==> config.mk <==
export PLATFORM = ihp-sg13g2
export DESIGN_NAME = seq_alu
export DESIGN_NICKNAME = d
export VERILOG_FILES = /design/src/rtl/seq_alu.sv
export SDC_FILE = /design/constraint.sdc
export NUM_CORES = 1
export LEC_CHECK = 0
export ABC_AREA = 1
export BUFFER_PORTS_ARGS = -buffer_cell sg13g2_buf_2
export CAP_MARGIN = 20
export CORE_ASPECT_RATIO = 1.75
export CORE_MARGIN = 24
export CORE_UTILIZATION = 55
export DETAILED_ROUTE_END_ITERATION = 12
export GPL_TIMING_DRIVEN = 0
export PLACE_DENSITY = 0.76
export SLEW_MARGIN = 20
export SYNTH_ARGS = -nofsm -noshare
export SYNTH_HDL_FRONTEND = slang
export SYNTH_SLANG_ARGS = --single-unit
==> constraint.sdc <==
create_clock -name Clk -period 3 [get_ports Clk]
set_input_delay 0.3 -clock Clk [delete_from_list [all_inputs] [get_ports Clk]]
set_output_delay 0.3 -clock Clk [all_outputs]
set_load 0.005 [all_outputs]
==> src/rtl/seq_alu.sv <==
// Sequential ALU: single-cycle logic/arith ops, iterative shifts and shift-add multiply.
// Results and Zero/Sign/Carry flags are registered and update together with a one-cycle Done pulse.
module seq_alu #(
   parameter int W   = 8,
   parameter int Ops = 3
) (
   input  logic           Clk,
   input  logic           Reset_n,
   input  logic           Start,
   input  logic [W-1:0]   A,
   input  logic [W-1:0]   B,
   input  logic [Ops-1:0] OP,
   output logic           Busy,
   output logic           Done,
   output logic [W-1:0]   Out,
   output logic           Zero,
   output logic           Sign,
   output logic           Carry,
   output logic [1:0]     state_dbg
);

   // Handshake: Start is the request and !Busy the ready; an op is accepted on a
   // rising edge where Start=1 and Busy=0, and its operands are captured there.

   localparam int CW = (W > 2) ? $clog2(W) : 1;

   localparam logic [Ops-1:0] OP_ADD = Ops'(0);
   localparam logic [Ops-1:0] OP_SHR = Ops'(1);
   localparam logic [Ops-1:0] OP_SHL = Ops'(2);
   localparam logic [Ops-1:0] OP_XOR = Ops'(3);
   localparam logic [Ops-1:0] OP_SUB = Ops'(4);
   localparam logic [Ops-1:0] OP_AND = Ops'(5);
   localparam logic [Ops-1:0] OP_OR  = Ops'(6);
   localparam logic [Ops-1:0] OP_MUL = Ops'(7);

   typedef enum logic [1:0] {
      S_IDLE  = 2'd0,
      S_SHIFT = 2'd1,
      S_MUL   = 2'd2
   } state_t;

   state_t         state;
   logic [Ops-1:0] op_q;
   logic [W-1:0]   work;
   logic [W-1:0]   acc;
   logic [W-1:0]   mcand;
   logic [W-1:0]   mplier;
   logic [CW-1:0]  cnt;

   logic           accept;
   logic [W:0]     sum;
   logic           is_shift;
   logic           big_shift;
   logic           long_shift;
   logic [W-1:0]   a_step;
   logic [W-1:0]   w_step;
   logic [W-1:0]   acc_next;
   logic [W-1:0]   res;
   logic           res_c;
   logic           fin;
   logic [W-1:0]   fin_res;
   logic           fin_c;

   assign state_dbg = state;

   always_comb begin
      accept     = Start && !Busy;
      sum        = {1'b0, A} + {1'b0, B};
      is_shift   = (OP == OP_SHR) || (OP == OP_SHL);
      big_shift  = ({1'b0, B} >= (W+1)'(W));
      // Shifts of 1 finish at the accept edge; longer in-range shifts iterate.
      long_shift = is_shift && !big_shift && (B > W'(1));
      a_step     = (OP == OP_SHL) ? (A << 1) : (A >> 1);
      w_step     = (op_q == OP_SHL) ? (work << 1) : (work >> 1);
      acc_next   = acc + (mplier[0] ? mcand : '0);

      res   = '0;
      res_c = 1'b0;
      case (OP)
         OP_ADD: begin
            res   = sum[W-1:0];
            res_c = sum[W];
         end
         OP_SUB: begin
            res   = A - B;
            res_c = (A < B);
         end
         OP_AND: res = A & B;
         OP_OR:  res = A | B;
         OP_XOR: res = {{(W-1){1'b0}}, ^A};
         OP_SHR, OP_SHL: begin
            if (B == '0)     res = A;
            else if (big_shift) res = '0;
            else             res = a_step;
         end
         default: res = '0;
      endcase

      fin     = 1'b0;
      fin_res = res;
      fin_c   = res_c;
      case (state)
         S_IDLE:  fin = accept && (OP != OP_MUL) && !long_shift;
         S_SHIFT: begin
            fin     = (cnt == CW'(1));
            fin_res = w_step;
            fin_c   = 1'b0;
         end
         S_MUL: begin
            fin     = (cnt == CW'(1));
            fin_res = acc_next;
            fin_c   = 1'b0;
         end
         default: fin = 1'b0;
      endcase
   end

   always_ff @(posedge Clk or negedge Reset_n) begin
      if (!Reset_n) begin
         state  <= S_IDLE;
         Busy   <= 1'b0;
         Done   <= 1'b0;
         Out    <= '0;
         Zero   <= 1'b0;
         Sign   <= 1'b0;
         Carry  <= 1'b0;
         op_q   <= '0;
         work   <= '0;
         acc    <= '0;
         mcand  <= '0;
         mplier <= '0;
         cnt    <= '0;
      end else begin
         Done <= 1'b0;
         if (fin) begin
            Out   <= fin_res;
            Zero  <= (fin_res == '0);
            Sign  <= fin_res[W-1];
            Carry <= fin_c;
            Done  <= 1'b1;
            Busy  <= 1'b0;
            state <= S_IDLE;
         end else begin
            case (state)
               S_IDLE: begin
                  if (accept) begin
                     op_q <= OP;
                     // The first step is taken at the accept edge so Done lands B (or W) cycles later.
                     if (OP == OP_MUL) begin
                        state  <= S_MUL;
                        Busy   <= 1'b1;
                        acc    <= B[0] ? A : '0;
                        mcand  <= A << 1;
                        mplier <= B >> 1;
                        cnt    <= CW'(W - 1);
                     end else if (long_shift) begin
                        state <= S_SHIFT;
                        Busy  <= 1'b1;
                        work  <= a_step;
                        cnt   <= CW'(B - W'(1));
                     end
                  end
               end
               S_SHIFT: begin
                  work <= w_step;
                  cnt  <= cnt - CW'(1);
               end
               S_MUL: begin
                  acc    <= acc_next;
                  mcand  <= mcand << 1;
                  mplier <= mplier >> 1;
                  cnt    <= cnt - CW'(1);
               end
               default: state <= S_IDLE;
            endcase
         end
      end
   end

endmodule

Yosys cells after proc, flatten, opt, wreduce, memory -nomap -nowiden
Index checks and enable logic that the tools add are counted.
{"block": "classes", "n_lt_le_gt_ge": 3, "add_sub_neg": 5, "n_eq_ne": 20, "n_bitwise": 3, "muxes": 39, "n_reduce_logical": 28}
{"cell": "8-bit 2-to-1 mux", "count": 15}
{"cell": "8-bit one-hot mux with 2 select lines", "count": 5}
{"cell": "8-bit one-hot mux with 6 select lines", "count": 1}
{"cell": "8-bit logical NOT", "count": 2}
{"cell": "3-bit equality test, second input constant", "count": 4}
{"cell": "2-bit nonzero test", "count": 5}
{"cell": "8-bit by 8-bit adder with 9-bit output", "count": 1}
{"cell": "3-bit by 2-bit equality test with 1-bit output, second input constant", "count": 3}
{"cell": "3-bit 2-to-1 mux", "count": 3}
{"cell": "3-bit inequality test, second input constant", "count": 3}
{"cell": "3-bit AND reduction", "count": 3}
{"cell": "8-bit adder", "count": 1}
{"cell": "8-bit bitwise AND", "count": 1}
{"cell": "8-bit by 4-bit greater-or-equal comparator with 1-bit output, second input constant", "count": 1}
{"cell": "8-bit by 1-bit greater-than comparator with 1-bit output, second input constant", "count": 1}
{"cell": "8-bit less-than comparator", "count": 1}
{"cell": "2-bit 2-to-1 mux", "count": 4}
{"cell": "2-bit inequality test, second input constant", "count": 4}
{"cell": "8-bit OR", "count": 1}
{"cell": "4-bit AND reduction", "count": 2}
{"cell": "8-bit XOR reduction", "count": 1}
{"cell": "8-bit subtractor", "count": 1}
{"cell": "1-bit 2-to-1 mux", "count": 7}
{"cell": "3-bit by 1-bit equality test with 1-bit output, second input constant", "count": 2}
{"cell": "17 further kinds", "count": 26}
{"block": "totals", "register_bits": 53, "inputBits": 22, "word_cells": 111, "out_inout_bits": 15}

Depth between registers and ports, before layout
Gate-level depths: netlist (run 1).
{"block": "logic_depth", "word_depth": 9, "mapped_depth": 20, "ltp_nobuf": 19}

Worst setup path before layout (run 1)
OpenSTA, ideal clock, no wires.
{"block": "synth_timing", "path_type": "in2reg", "startpoint": "in OP[2]", "endpoint": "reg Zero", "t_required_ns": 2.884, "setup_ns": 0.116, "path_slack_ns": 1.486, "arrival_ns": 1.398, "n_path_buf": 2, "stages": 18, "path_cell_list": "buf_4 > inv_2 > nand2_2 > buf_2 > nand2_1 > o21ai_1 > nand2_1 > a21oi_1 > nor3_1 > nand2_1 > nand2_1 > nand3_1 > nor2_1 > nand2_1 > nor2_1 > nor2b_1 > nand2_1 > nand2_1"}
{"block": "synth_between", "elab_chain_len": 7, "word_cells_on_any_way": 22, "classes_between": "7 x eq/ne; 6 x mux; 9 x reduce/logical"}
{"element": "from (decl)", "line": "12", "source": "input logic [Ops-1:0] OP,"}
{"element": "3-bit by 2-bit equality test with 1-bit output / 3-bit by 1-bit equality test with 1-bit output (equally long branches)", "line": "69, 73, 79"}
{"element": "8-bit 2-to-1 mux / 1-bit logical OR (equally long branches)", "line": "73, 69"}
{"element": "8-bit 2-to-1 mux / 1-bit logical AND (equally long branches)", "line": "93, 72"}
{"element": "8-bit 2-to-1 mux / 1-bit logical AND (equally long branches)", "line": "92, 72"}
{"element": "8-bit one-hot mux with 6 select lines / 1-bit logical NOT (equally long branches)", "line": "79, 103"}
{"element": "8-bit one-hot mux with 2 select lines / 1-bit logical AND (equally long branches)", "line": "102, 103"}
{"element": "8-bit logical NOT / 1-bit one-hot mux with 2 select lines (equally long branches)", "line": "137, 102"}
{"element": "to (signal assigned)", "line": "137", "source": "Zero <= (fin_res == '0);"}
{"element": "to (decl)", "line": "16", "source": "output logic Zero,"}
Several ways; a longest one is shown, not always the timed one.
A chain may end at the register's enable or synchronous reset.

Worst setup path in the final report (run 1)
{"block": "layout_timing", "startpoint": "in B[7]", "endpoint": "reg mcand[4]"}
{"block": "layout_between", "elab_chain_len": 9, "word_cells_on_any_way": 10, "classes_between": "2 x order compare; 1 x mux; 1 x bitwise; 6 x reduce/logical"}
{"element": "from (decl)", "line": "11", "source": "input logic [W-1:0] B,"}
{"element": "8-bit by 4-bit greater-or-equal comparator with 1-bit output", "line": "70", "source": "big_shift = ({1'b0, B} >= (W+1)'(W));"}
{"element": "1-bit logical NOT", "line": "72", "source": "long_shift = is_shift && !big_shift && (B > W'(1));"}
{"element": "1-bit logical AND", "line": "72"}
{"element": "1-bit logical AND *", "line": "72"}
{"element": "1-bit logical NOT *", "line": "103", "source": "S_IDLE: fin = accept && (OP != OP_MUL) && !long_shift;"}
{"element": "1-bit logical AND *", "line": "103"}
{"element": "1-bit one-hot mux with 2 select lines *", "line": "102", "source": "case (state)"}
{"element": "1-bit NOT (no source line) *"}
{"element": "4-bit AND reduction (no source line) *"}
{"element": "to (signal assigned)", "line": "153", "source": "mcand <= A << 1;"}
{"element": "to (signal assigned)", "line": "170", "source": "mcand <= mcand << 1;"}
{"element": "to (decl)", "line": "46", "source": "logic [W-1:0] mcand;"}
Mark *: on every way between the ends. The rest lies on a longest branch, timed or not.

==> results of run 1 <==
==> sequential cells by signal, summed over array words and instances (netlist names), 2 cells and up <==
| name | cells |
|---|---|
| Out | 8 |
| acc | 8 |
| work | 8 |
| mcand | 7 |
| mplier | 7 |
| cnt | 3 |
| op_q | 3 |
| state_dbg | 2 |
==> cell type report <==
| class | instances | area share |
|---|---|---|
| multi-input cells | 413 | 0.498 |
| flip-flops and latches | 50 | 0.323 |
| inverters | 73 | 0.0550 |
| repair buffers | 49 | 0.0531 |
| plain buffers | 24 | 0.0385 |
| clock buffers | 9 | 0.0280 |
| clock inverters | 6 | 0.00430 |
==> cell usage in the layout (no fill, tap or decap), types with 3 or more instances in the layout <==
master	instances
xor2_1	5
and2_1	3
buf_4	4
nand3_1	41
nand2_1	109
o21ai_1	65
nor2_1	46
inv_1	72
nand2b_1	6
inv_2	5
nor2b_1	8
nand2_2	16
buf_1	34
buf_8	14
nor2_2	5
xnor2_1	12
nand3b_1	6
nor3_2	4
a21o_1	3
a22oi_1	10
mux2_1	8
buf_2	30
dfrbpq_1	50
a21oi_1	51
nor3_1	9
==> routing by layer <==
layer / wire length (um) / part of all wire / global-route usage / vias up
Metal5: 3 / 0.00020 / 0 / -
Metal2: 7980 / 0.53 / 0.217 / 1759
Metal1: - / - / - / 1996
Metal4: 1390 / 0.092 / 0.00908 / 2
Metal3: 5660 / 0.38 / 0.105 / 176
==> worst paths after layout <==
kind / end / slack [ns] / depth (start not counted)
setup reg to reg: mcand[4] / 1.08 / 16
hold / removal: Zero / 0.29 / 2
min in group asynchronous: Zero / 0.48 / 2
setup / recovery: mcand[4] / 1.01 / 15
max in group asynchronous: Done / 1.92 / 4
hold reg to reg: Zero / 0.29 / 2
==> cell families (layout without fill, tap and decap cells) <==
group / after synthesis / in the layout / share of synthesized area
AND/OR/NAND/NOR: 257 / 257 / 0.311
AO/OA/AOI/OAI: 131 / 131 / 0.177
buffers and inverters: 97 / 161 / 0.102
flip-flops: 50 / 50 / 0.353
XOR/XNOR: 17 / 17 / 0.0356
multiplexers: 8 / 8 / 0.0209
==> critical path, stage by stage <==
cell	delay (ns)
buf_2	0.07
inv_2	0.07
nand3_1	0.14
nor2_1	0.11
nand3_1	0.15
nand3_1	0.10
nand2_2	0.16
inv_4	0.09
nand2_2	0.11
nor2_2	0.13
inv_1	0.06
nand2_2	0.09
buf_8	0.10
buf_1	0.16
mux2_1	0.20
==> metrics by stage <==
stage	hold WS, ns	area, sq um
floorplan	0.269	6940
global placement	0.277	7180
detailed placement	0.283	7340
CTS	0.293	7590
global route	0.309	7590
finish	0.291	7590
==> synth_stat cells (2+ instances only) <==
library cell    n  area (sq um)
nand2_1       109           791
inv_1          66           359
o21ai_1        65           590
a21oi_1        51           463
dfrbpq_1       50          2450
nor2_1         46           334
nand3_1        41           372
nand2_2        16           174
xnor2_1        12           174
buf_1          11          79.8
a22oi_1        10           108
nor3_1          9          81.6
mux2_1          8           145
nor2b_1         8          72.6
nand2b_1        6          54.4
nand3b_1        6          76.2
buf_8           5           118
inv_2           5          36.3
nor2_2          5          54.4
xor2_1          5          72.6
buf_2           4          36.3
buf_4           4          58.1
nor3_2          4          65.3
a21o_1          3          38.1
and2_1          3          27.2
a21oi_2         2          29.0
inv_4           2          21.8
==> where the power goes <==
group	switching (uW)	total (uW)	internal [uW]
clock network	172	399	227
logic	97.5	149	51.9
registers	0	853	853
total	270	1400	1130
==> run_results.csv, run 1 <==
group,metric,value,unit
sta,worstMarginPinSlew,0.569,ns
hold_path,min_from,"Zero",
final_layout,ff_latch_area,0.00245,sq mm
setup_path,crit_fanout,8,
clocking,path_clk_slew,0.03,ns
global_route,grt_pass1_vias,3536,
pwr,ir_drop,5.72,mV
sta,maxSlewViolCount,0,
floorplanning,ios,37,
sta,period_minus_slack,1.99,ns
floorplanning,taps,0,
floorplanning,core_area,0.0121,sq mm
yosys,yosys_warnings,1,
sta,fin_crit_sh,0.664,
sta,final-setup-viol-count,0,
routing,drc,0,
placed_design,hpwl,12400,um
yosys,netlist_area,0.00694,sq mm
final_layout,diodes,0,
placed_design,dp_cells,609,
clocking,root_buffer,"buf_8",
pwr,power.total,1400,uW
final_layout,fillers,689,
routing,drt-wirelength-per-cell,24.1,um
final_layout,multi_input_area,0.00378,sq mm
clocking,htree_levels,3,
setup_path,start_kind,"primary input",
routing,vias_per_cell,6.30,
global_route,antenna_found_initial,0,
routing,via_count,3933,
routing,wl,15000,um
yosys,yosysSeqAreaShare,0.353,
global_route,grt_usage,0.0794,
sta,final.setup.tns,0,ns
routing,drt-pass1-iter-count,5,
clocking,clock-sinks,50,
clocking,cts_buffers,9,
floorplanning,die_w,133,um
floorplanning,core.rowCount,38,
clocking,cts_buffer_depth,2,
sta,slew_headroom,0.773,
routing,postRouteAntennaNets,0,
placed_design,io_buffers,26,
global_route,grt_pass1_wl,23200,um
yosys,avgSynthCellArea,12.4,sq um
yosys,synth_cells,560,
clocking,cts_setup_buffers,0,
setup_path,cp-end-kind,"flop",
setup_path,r2r_start,"state_dbg[1]",
sta,hold_viol,0,
yosys,synth_seq_cells,50,
floorplanning,die_y,197,um
sta,rsz0062_at_grt,"false",
floorplanning,die_area,0.0261,sq mm
sta,setup_ws,1.01,ns
clocking,cts_tree,"built",
clocking,cts_resized,0,
flow_run,max_cap_violations,0,
status,status,"completed",
routing,initialDrtViolationCount,325,
global_route,overflow,0,
placed_design,gp_congestion,0.497,
yosys,synth_nets,582,
setup_path,cp_data_required_time,3.06,ns
setup_path,worstSetupPathType,"primary input to flop",
sta,fmax,0.502,GHz
final_layout,layout.cells.non_filler,624,
clocking,clkLatencyLatePin,0.18,ns
yosys,synth_top_flop_cell,"dfrbpq_1",
sta,drv_fanout,0,
pwr,powerDensity,185,mW/mm^2
yosys,synthDistinctLibCells,31,
floorplanning,start_util,0.572,
setup_path,crit_arrival,2.05,ns
hold_path,hold_path_class,"flop to flop",
pwr,cellLeakagePower,0.319,uW
global_route,grt_start_max_net_pins,9,
final_layout,area_growth,9.33,%
final_layout,num-nets-final,642,
setup_path,cp-startpoint,"B[7]",
clocking,ctsHoldBuffers,0,
sta,skew,0.00473,ns
final_layout,drive_gt1_frac,0.135,
final_layout,final_util,0.625,
placed_design,dpl_worst_slack,0.839,ns
No activity file was read; power rests on OpenSTA's default activity.
==> run 2: changes to the inputs <==
- PLACE_DENSITY: 0.76 -> 0.79
- clock period: 3 -> 1.82 ns (I/O delays scaled with it)
==> run_results.csv, run 2 (same netlist as run 1, synthesis figures left out) <==
group,metric,value,unit
clocking,htree_levels,3,
clocking,clock-sinks,50,
global_route,grt_pass1_vias,3649,
final_layout,final_common_cell,"nand2_1",
sta,fin_crit_sh,0.941,
clocking,cts_buffers,9,
setup_path,start_kind,"primary input",
clocking,ctsHoldBuffers,0,
pwr,powerDensity,300,mW/mm^2
global_route,grt_usage,0.0812,
floorplanning,start_util,0.572,
routing,wl_metal2,8210,um
global_route,grt_start_max_net_pins,9,
floorplanning,ios,37,
setup_path,crit_fanout,8,
sta,fmax,0.584,GHz
final_layout,drive_gt1_frac,0.150,
routing,drc,0,
routing,drt-wirelength-per-cell,24.1,um
sta,final-setup-viol-count,0,
clocking,clkLatencyLatePin,0.18,ns
setup_path,crit_arrival,1.78,ns
routing,initialDrtViolationCount,276,
final_layout,layout_common_cells,"nand2_1, inv_1, o21ai_1, a21oi_1, dfrbpq_1",
final_layout,top_regs,"Out x8, acc x8, work x8",
hold_path,hold_path_class,"primary input to flop",
sta,period_minus_slack,1.71,ns
placed_design,gp_congestion,0.495,
routing,drt-pass1-iter-count,4,
sta,hold-worst-slack,0.228,ns
pwr,ir_drop,3.76,mV
clocking,cts_tree,"built",
routing,vias_per_cell,6.43,
sta,final.setup.tns,0,ns
setup_path,reg2reg_depth,16,
pwr,cellLeakagePower,0.311,uW
sta,worstMarginPinSlew,0.584,ns
final_layout,fillers,686,
placed_design,io_buffers,26,
hold_path,min_to,"mcand[1]",
placed_design,hpwl,12400,um
final_layout,num-nets-final,651,
setup_path,worstSetupPathType,"primary input to flop",
clocking,root_buffer,"buf_8",
sta,slew_headroom,0.767,
sta,skew,0.00377,ns
final_layout,area_growth,10.8,%
setup_path,r2r_start,"state_dbg[1]",
floorplanning,die_y,197,um
sta,hold_viol,0,
routing,postRouteAntennaNets,0,
status,status,"completed",
routing,dr_wl_metal4,1350,um
global_route,overflow,0,
final_layout,diodes,0,
floorplanning,die_area,0.0261,sq mm
setup_path,cp-end-kind,"flop",
final_layout,final_util,0.634,
setup_path,r2r_slack,0.12,ns
routing,wl,15200,um
sta,maxSlewViolCount,0,
setup_path,cp_data_required_time,1.88,ns
floorplanning,core.rowCount,38,
global_route,antenna_found_initial,0,
floorplanning,core_area,0.0121,sq mm
floorplanning,taps,0,
global_route,grt_pass1_wl,23700,um
clocking,cts_buffer_depth,2,
setup_path,rr_endpoint,"mcand[4]",
routing,via_count,4072,
hold_path,min_from,"A[0]",
floorplanning,die_w,133,um
clocking,path_clk_slew,0.03,ns
routing,dr_wl_metal3,5680,um
sta,drv_fanout,0,
hold_path,hold_path_depth,3,
flow_run,max_cap_violations,0,
-- run 2: timing repair --
action | 4_1_cts | 5_1_grt
pin swaps | 1 | 5
endpoints found under the setup margin | 18 | 22
setup buffers | 2 | 8
gates resized for setup | 2 | 10
-- run 2: through the flow --
stage	instance area [sq um]	total power [uW]	setup WS, ns	instances
finish	7690	2310	0.107	633
global route	7690	2390	-0.00392	633
CTS	7600	2320	0.00543	625
detailed placement	7340	1660	-0.249	608
global placement	7180	1650	-0.0198	586
floorplan	6940	1580	0.366	560
-- run 2: worst max path at each step --
stage | startpoint | to | slack (ns) | cells after the start
6_report | B[6] | mcand[4] | 0.11 | 15
4_1_cts | mplier[0] | Zero | 0.005 | 16
3_3_place_gp | B[4] | mcand[4] | -0.02 | 14
2_1_floorplan | state_dbg[1] | Zero | 0.37 | 16
5_1_grt | B[4] | mcand[7] | -0.004 | 15
3_5_place_dp | B[4] | mcand[4] | -0.25 | 15
-- run 2: final cells by class --
cell class                      instances  area, sq um  share of cell area
Multi-Input combinational cell        413         3790               0.493
Sequential cell                        50         2450               0.319
Timing Repair Buffer                   58          490              0.0637
Inverter                               73          417              0.0543
Buffer                                 24          292              0.0380
Clock buffer                            9          212              0.0276
Clock inverter                          6         32.7             0.00425
-- run 2: routing by layer --
| layer | share of wire | global-route usage |
|---|---|---|
| Metal5 | 0 | 0 |
| Metal4 | 0.088 | 0.00244 |
| Metal3 | 0.37 | 0.103 |
| Metal2 | 0.54 | 0.235 |
-- run 2: report_power, final --
part           internal, uW  switching, uW  total (uW)
Combinational          85.6            160         246
Clock                   374            280         654
Sequential             1410              0        1410
Total                  1860            440        2310
-- run 2: critical path, stage by stage --
cell,delay [ns]
buf_2,0.08
inv_1,0.08
nand2_1,0.11
nor2_1,0.11
nand3_1,0.15
nand3_1,0.09
nand2_2,0.10
inv_4,0.07
nand2_2,0.11
nor2_2,0.12
inv_1,0.06
nand2_2,0.09
buf_8,0.10
buf_2,0.13
mux2_1,0.18
==> run 3: changes to the inputs <==
- CELL_PAD_IN_SITES_DETAIL_PLACEMENT: unset -> 1
- CELL_PAD_IN_SITES_GLOBAL_PLACEMENT: unset -> 1
- CORE_UTILIZATION: 55 -> 42
==> run_results.csv, run 3 (same netlist as run 1, synthesis figures left out) <==
group,metric,value,unit
setup_path,cp_num_buf_inv,2,
pwr,cellLeakagePower,0.491,uW
sta,worstMarginPinSlew,0.664,ns
sta,rsz0062_at_grt,"true",
hold_path,hold_path_class,"primary input to flop",
global_route,grt_pass1_vias,3958,
clocking,cts_buffer_depth,2,
setup_path,cp_slowest_cell,"o21ai_1",
setup_path,cp-end-kind,"flop",
clocking,htree_levels,3,
hold_path,hold_path_depth,3,
floorplanning,start_util,0.430,
sta,fin_crit_sh,0.983,
routing,drc,0,
clocking,root_buffer,"buf_8",
setup_path,reg2reg_depth,14,
floorplanning,ios,37,
pwr,swShare,0.195,
final_layout,drive_gt1_frac,0.155,
placed_design,hpwl,14700,um
status,status,"completed",
floorplanning,die_w,145,um
setup_path,cp_data_required_time,1.88,ns
sta,drv_fanout,0,
clocking,cts_buffers,9,
global_route,grt_usage,0.0776,
global_route,grt_start_max_net_pins,9,
setup_path,slowest_delay,0.19,ns
pwr,powerDensity,299,mW/mm^2
floorplanning,die_area,0.0317,sq mm
global_route,overflow,0,
sta,slew_headroom,0.735,
routing,wl,18100,um
pwr,power.total,2320,uW
final_layout,area_growth,11.6,%
final_layout,layout_common_cells,"nand2_1, inv_1, o21ai_1, a21oi_1, dfrbpq_1",
pwr,pwr-share-comb,0.109,
floorplanning,core_area,0.0161,sq mm
sta,maxSlewViolCount,0,
floorplanning,core.rowCount,44,
placed_design,io_buffers,26,
routing,vias_per_cell,6.26,
clocking,clock-sinks,50,
clocking,path_clk_slew,0.03,ns
setup_path,crit_family,"simple AND/OR/NAND/NOR gates",
final_layout,diodes,0,
hold_path,min_from,"A[0]",
setup_path,start_kind,"flop",
final_layout,top_regs,"Out x8, acc x8, work x8",
sta,skew,0.00413,ns
setup_path,r2r_slack,0.03,ns
global_route,antenna_found_initial,0,
sta,hold_viol,0,
sta,period_minus_slack,1.79,ns
global_route,grt_pass1_wl,27500,um
final_layout,final_common_cell,"nand2_1",
setup_path,crit_arrival,1.85,ns
pwr,ir_drop,2.13,mV
flow_run,max_cap_violations,0,
sta,final-setup-viol-count,0,
setup_path,worstSetupPathType,"flop to flop",
floorplanning,taps,0,
routing,postRouteAntennaNets,0,
clocking,clkLatencyLatePin,0.18,ns
pwr,pwr-share-seq,0.606,
pwr,p_int,1860,uW
final_layout,num-nets-final,658,
routing,initialDrtViolationCount,259,
clocking,cts_tree,"built",
clocking,ctsHoldBuffers,0,
routing,via_count,4007,
setup_path,r2r_start,"op_q[0]",
placed_design,gp_congestion,0.527,
setup_path,rr_endpoint,"Zero",
routing,drt-wirelength-per-cell,28.3,um
floorplanning,die_y,218,um
routing,drt-pass1-iter-count,4,
pwr,clock_power_share,0.285,
hold_path,min_to,"mcand[1]",
pwr,netSwitchingPower,453,uW
setup_path,crit_fanout,8,
sta,fmax,0.559,GHz
setup_path,path_cells,"nor2_1 > nand2_2 > buf_1 > buf_1 > o21ai_1 > nand2_1 > nor2_1 > nand3_1 > nor2_1 > nand2_1 > nor2_1 > nor2b_1 > nand2_1 > nand2_1",
sta,final.setup.tns,0,ns
[run 3: cell count changes in the layout (fill, tap and decap cells not counted), moves of 2 or more]
cell     change
buf_1        +6
buf_2        +2
nand2_2      +3
nand2_1      -3
[run 3: per-layer routing]
layer / track usage / vias up / wire (um)
Metal5: 0 / - / 0
Metal4: 0.00345 / 0 / 1010
Metal3: 0.0988 / 103 / 6660
Metal2: 0.224 / 1886 / 10500
Metal1: - / 2018 / -
[run 3: power by group through the flow]
stage	registers (uW)	clock network, uW	logic, uW
after floorplan	1420	0	165
after global placement	1420	0	238
after detailed placement	1420	0	250
after CTS	1410	669	252
after global routing	1400	713	280
final	1410	660	253
[run 3: stage by stage]
step | cell area (sq um) | cells | hold slack [ns] | utilization | setup slack (ns)
3_5_place_dp | 7340 | 608 | 0.285 | 0.455 | -0.333
5_1_grt | 7750 | 640 | 0.231 | 0.480 | -0.108
3_3_place_gp | 7180 | 586 | 0.281 | 0.445 | -0.154
2_1_floorplan | 6940 | 560 | 0.269 | - | 0.366
6_report | 7750 | 640 | 0.248 | 0.480 | 0.0304
4_1_cts | 7660 | 632 | 0.228 | 0.475 | 0.00984
[run 3: how the worst max path moves through the flow]
stage / slack (ns) / cells past startpoint / end / startpoint
3_3_place_gp: -0.15 / 14 / Zero / state_dbg[0]
5_1_grt: -0.11 / 16 / Zero / state_dbg[0]
3_5_place_dp: -0.33 / 15 / mcand[4] / OP[0]
6_report: 0.03 / 14 / Zero / op_q[0]
2_1_floorplan: 0.37 / 16 / Zero / state_dbg[1]
4_1_cts: 0.01 / 16 / Zero / mplier[0]
[run 3: area by class of cell]
type                       instances  area (sq um)
fill                            1244          8380
multi-input combinational        413          3800
buffer                            24           292
clock buffer                       9           212
clock inverter                     6          32.7
timing repair buffer              65           537
sequential                        50          2450
inverter                          73           419
[run 3: what timing repair did]
item | in CTS | in global routing
resized for setup | 5 | 9
endpoints found under the setup margin | 25 | 25
setup buffers | 9 | 8
pin swaps | 6 | 6
[run 3: tightest hold or removal path: cells and delay by family]
family          cells  cell delay [ns]
buf+inv             1             0.10
simple gates        1             0.06
compound gates      1             0.05
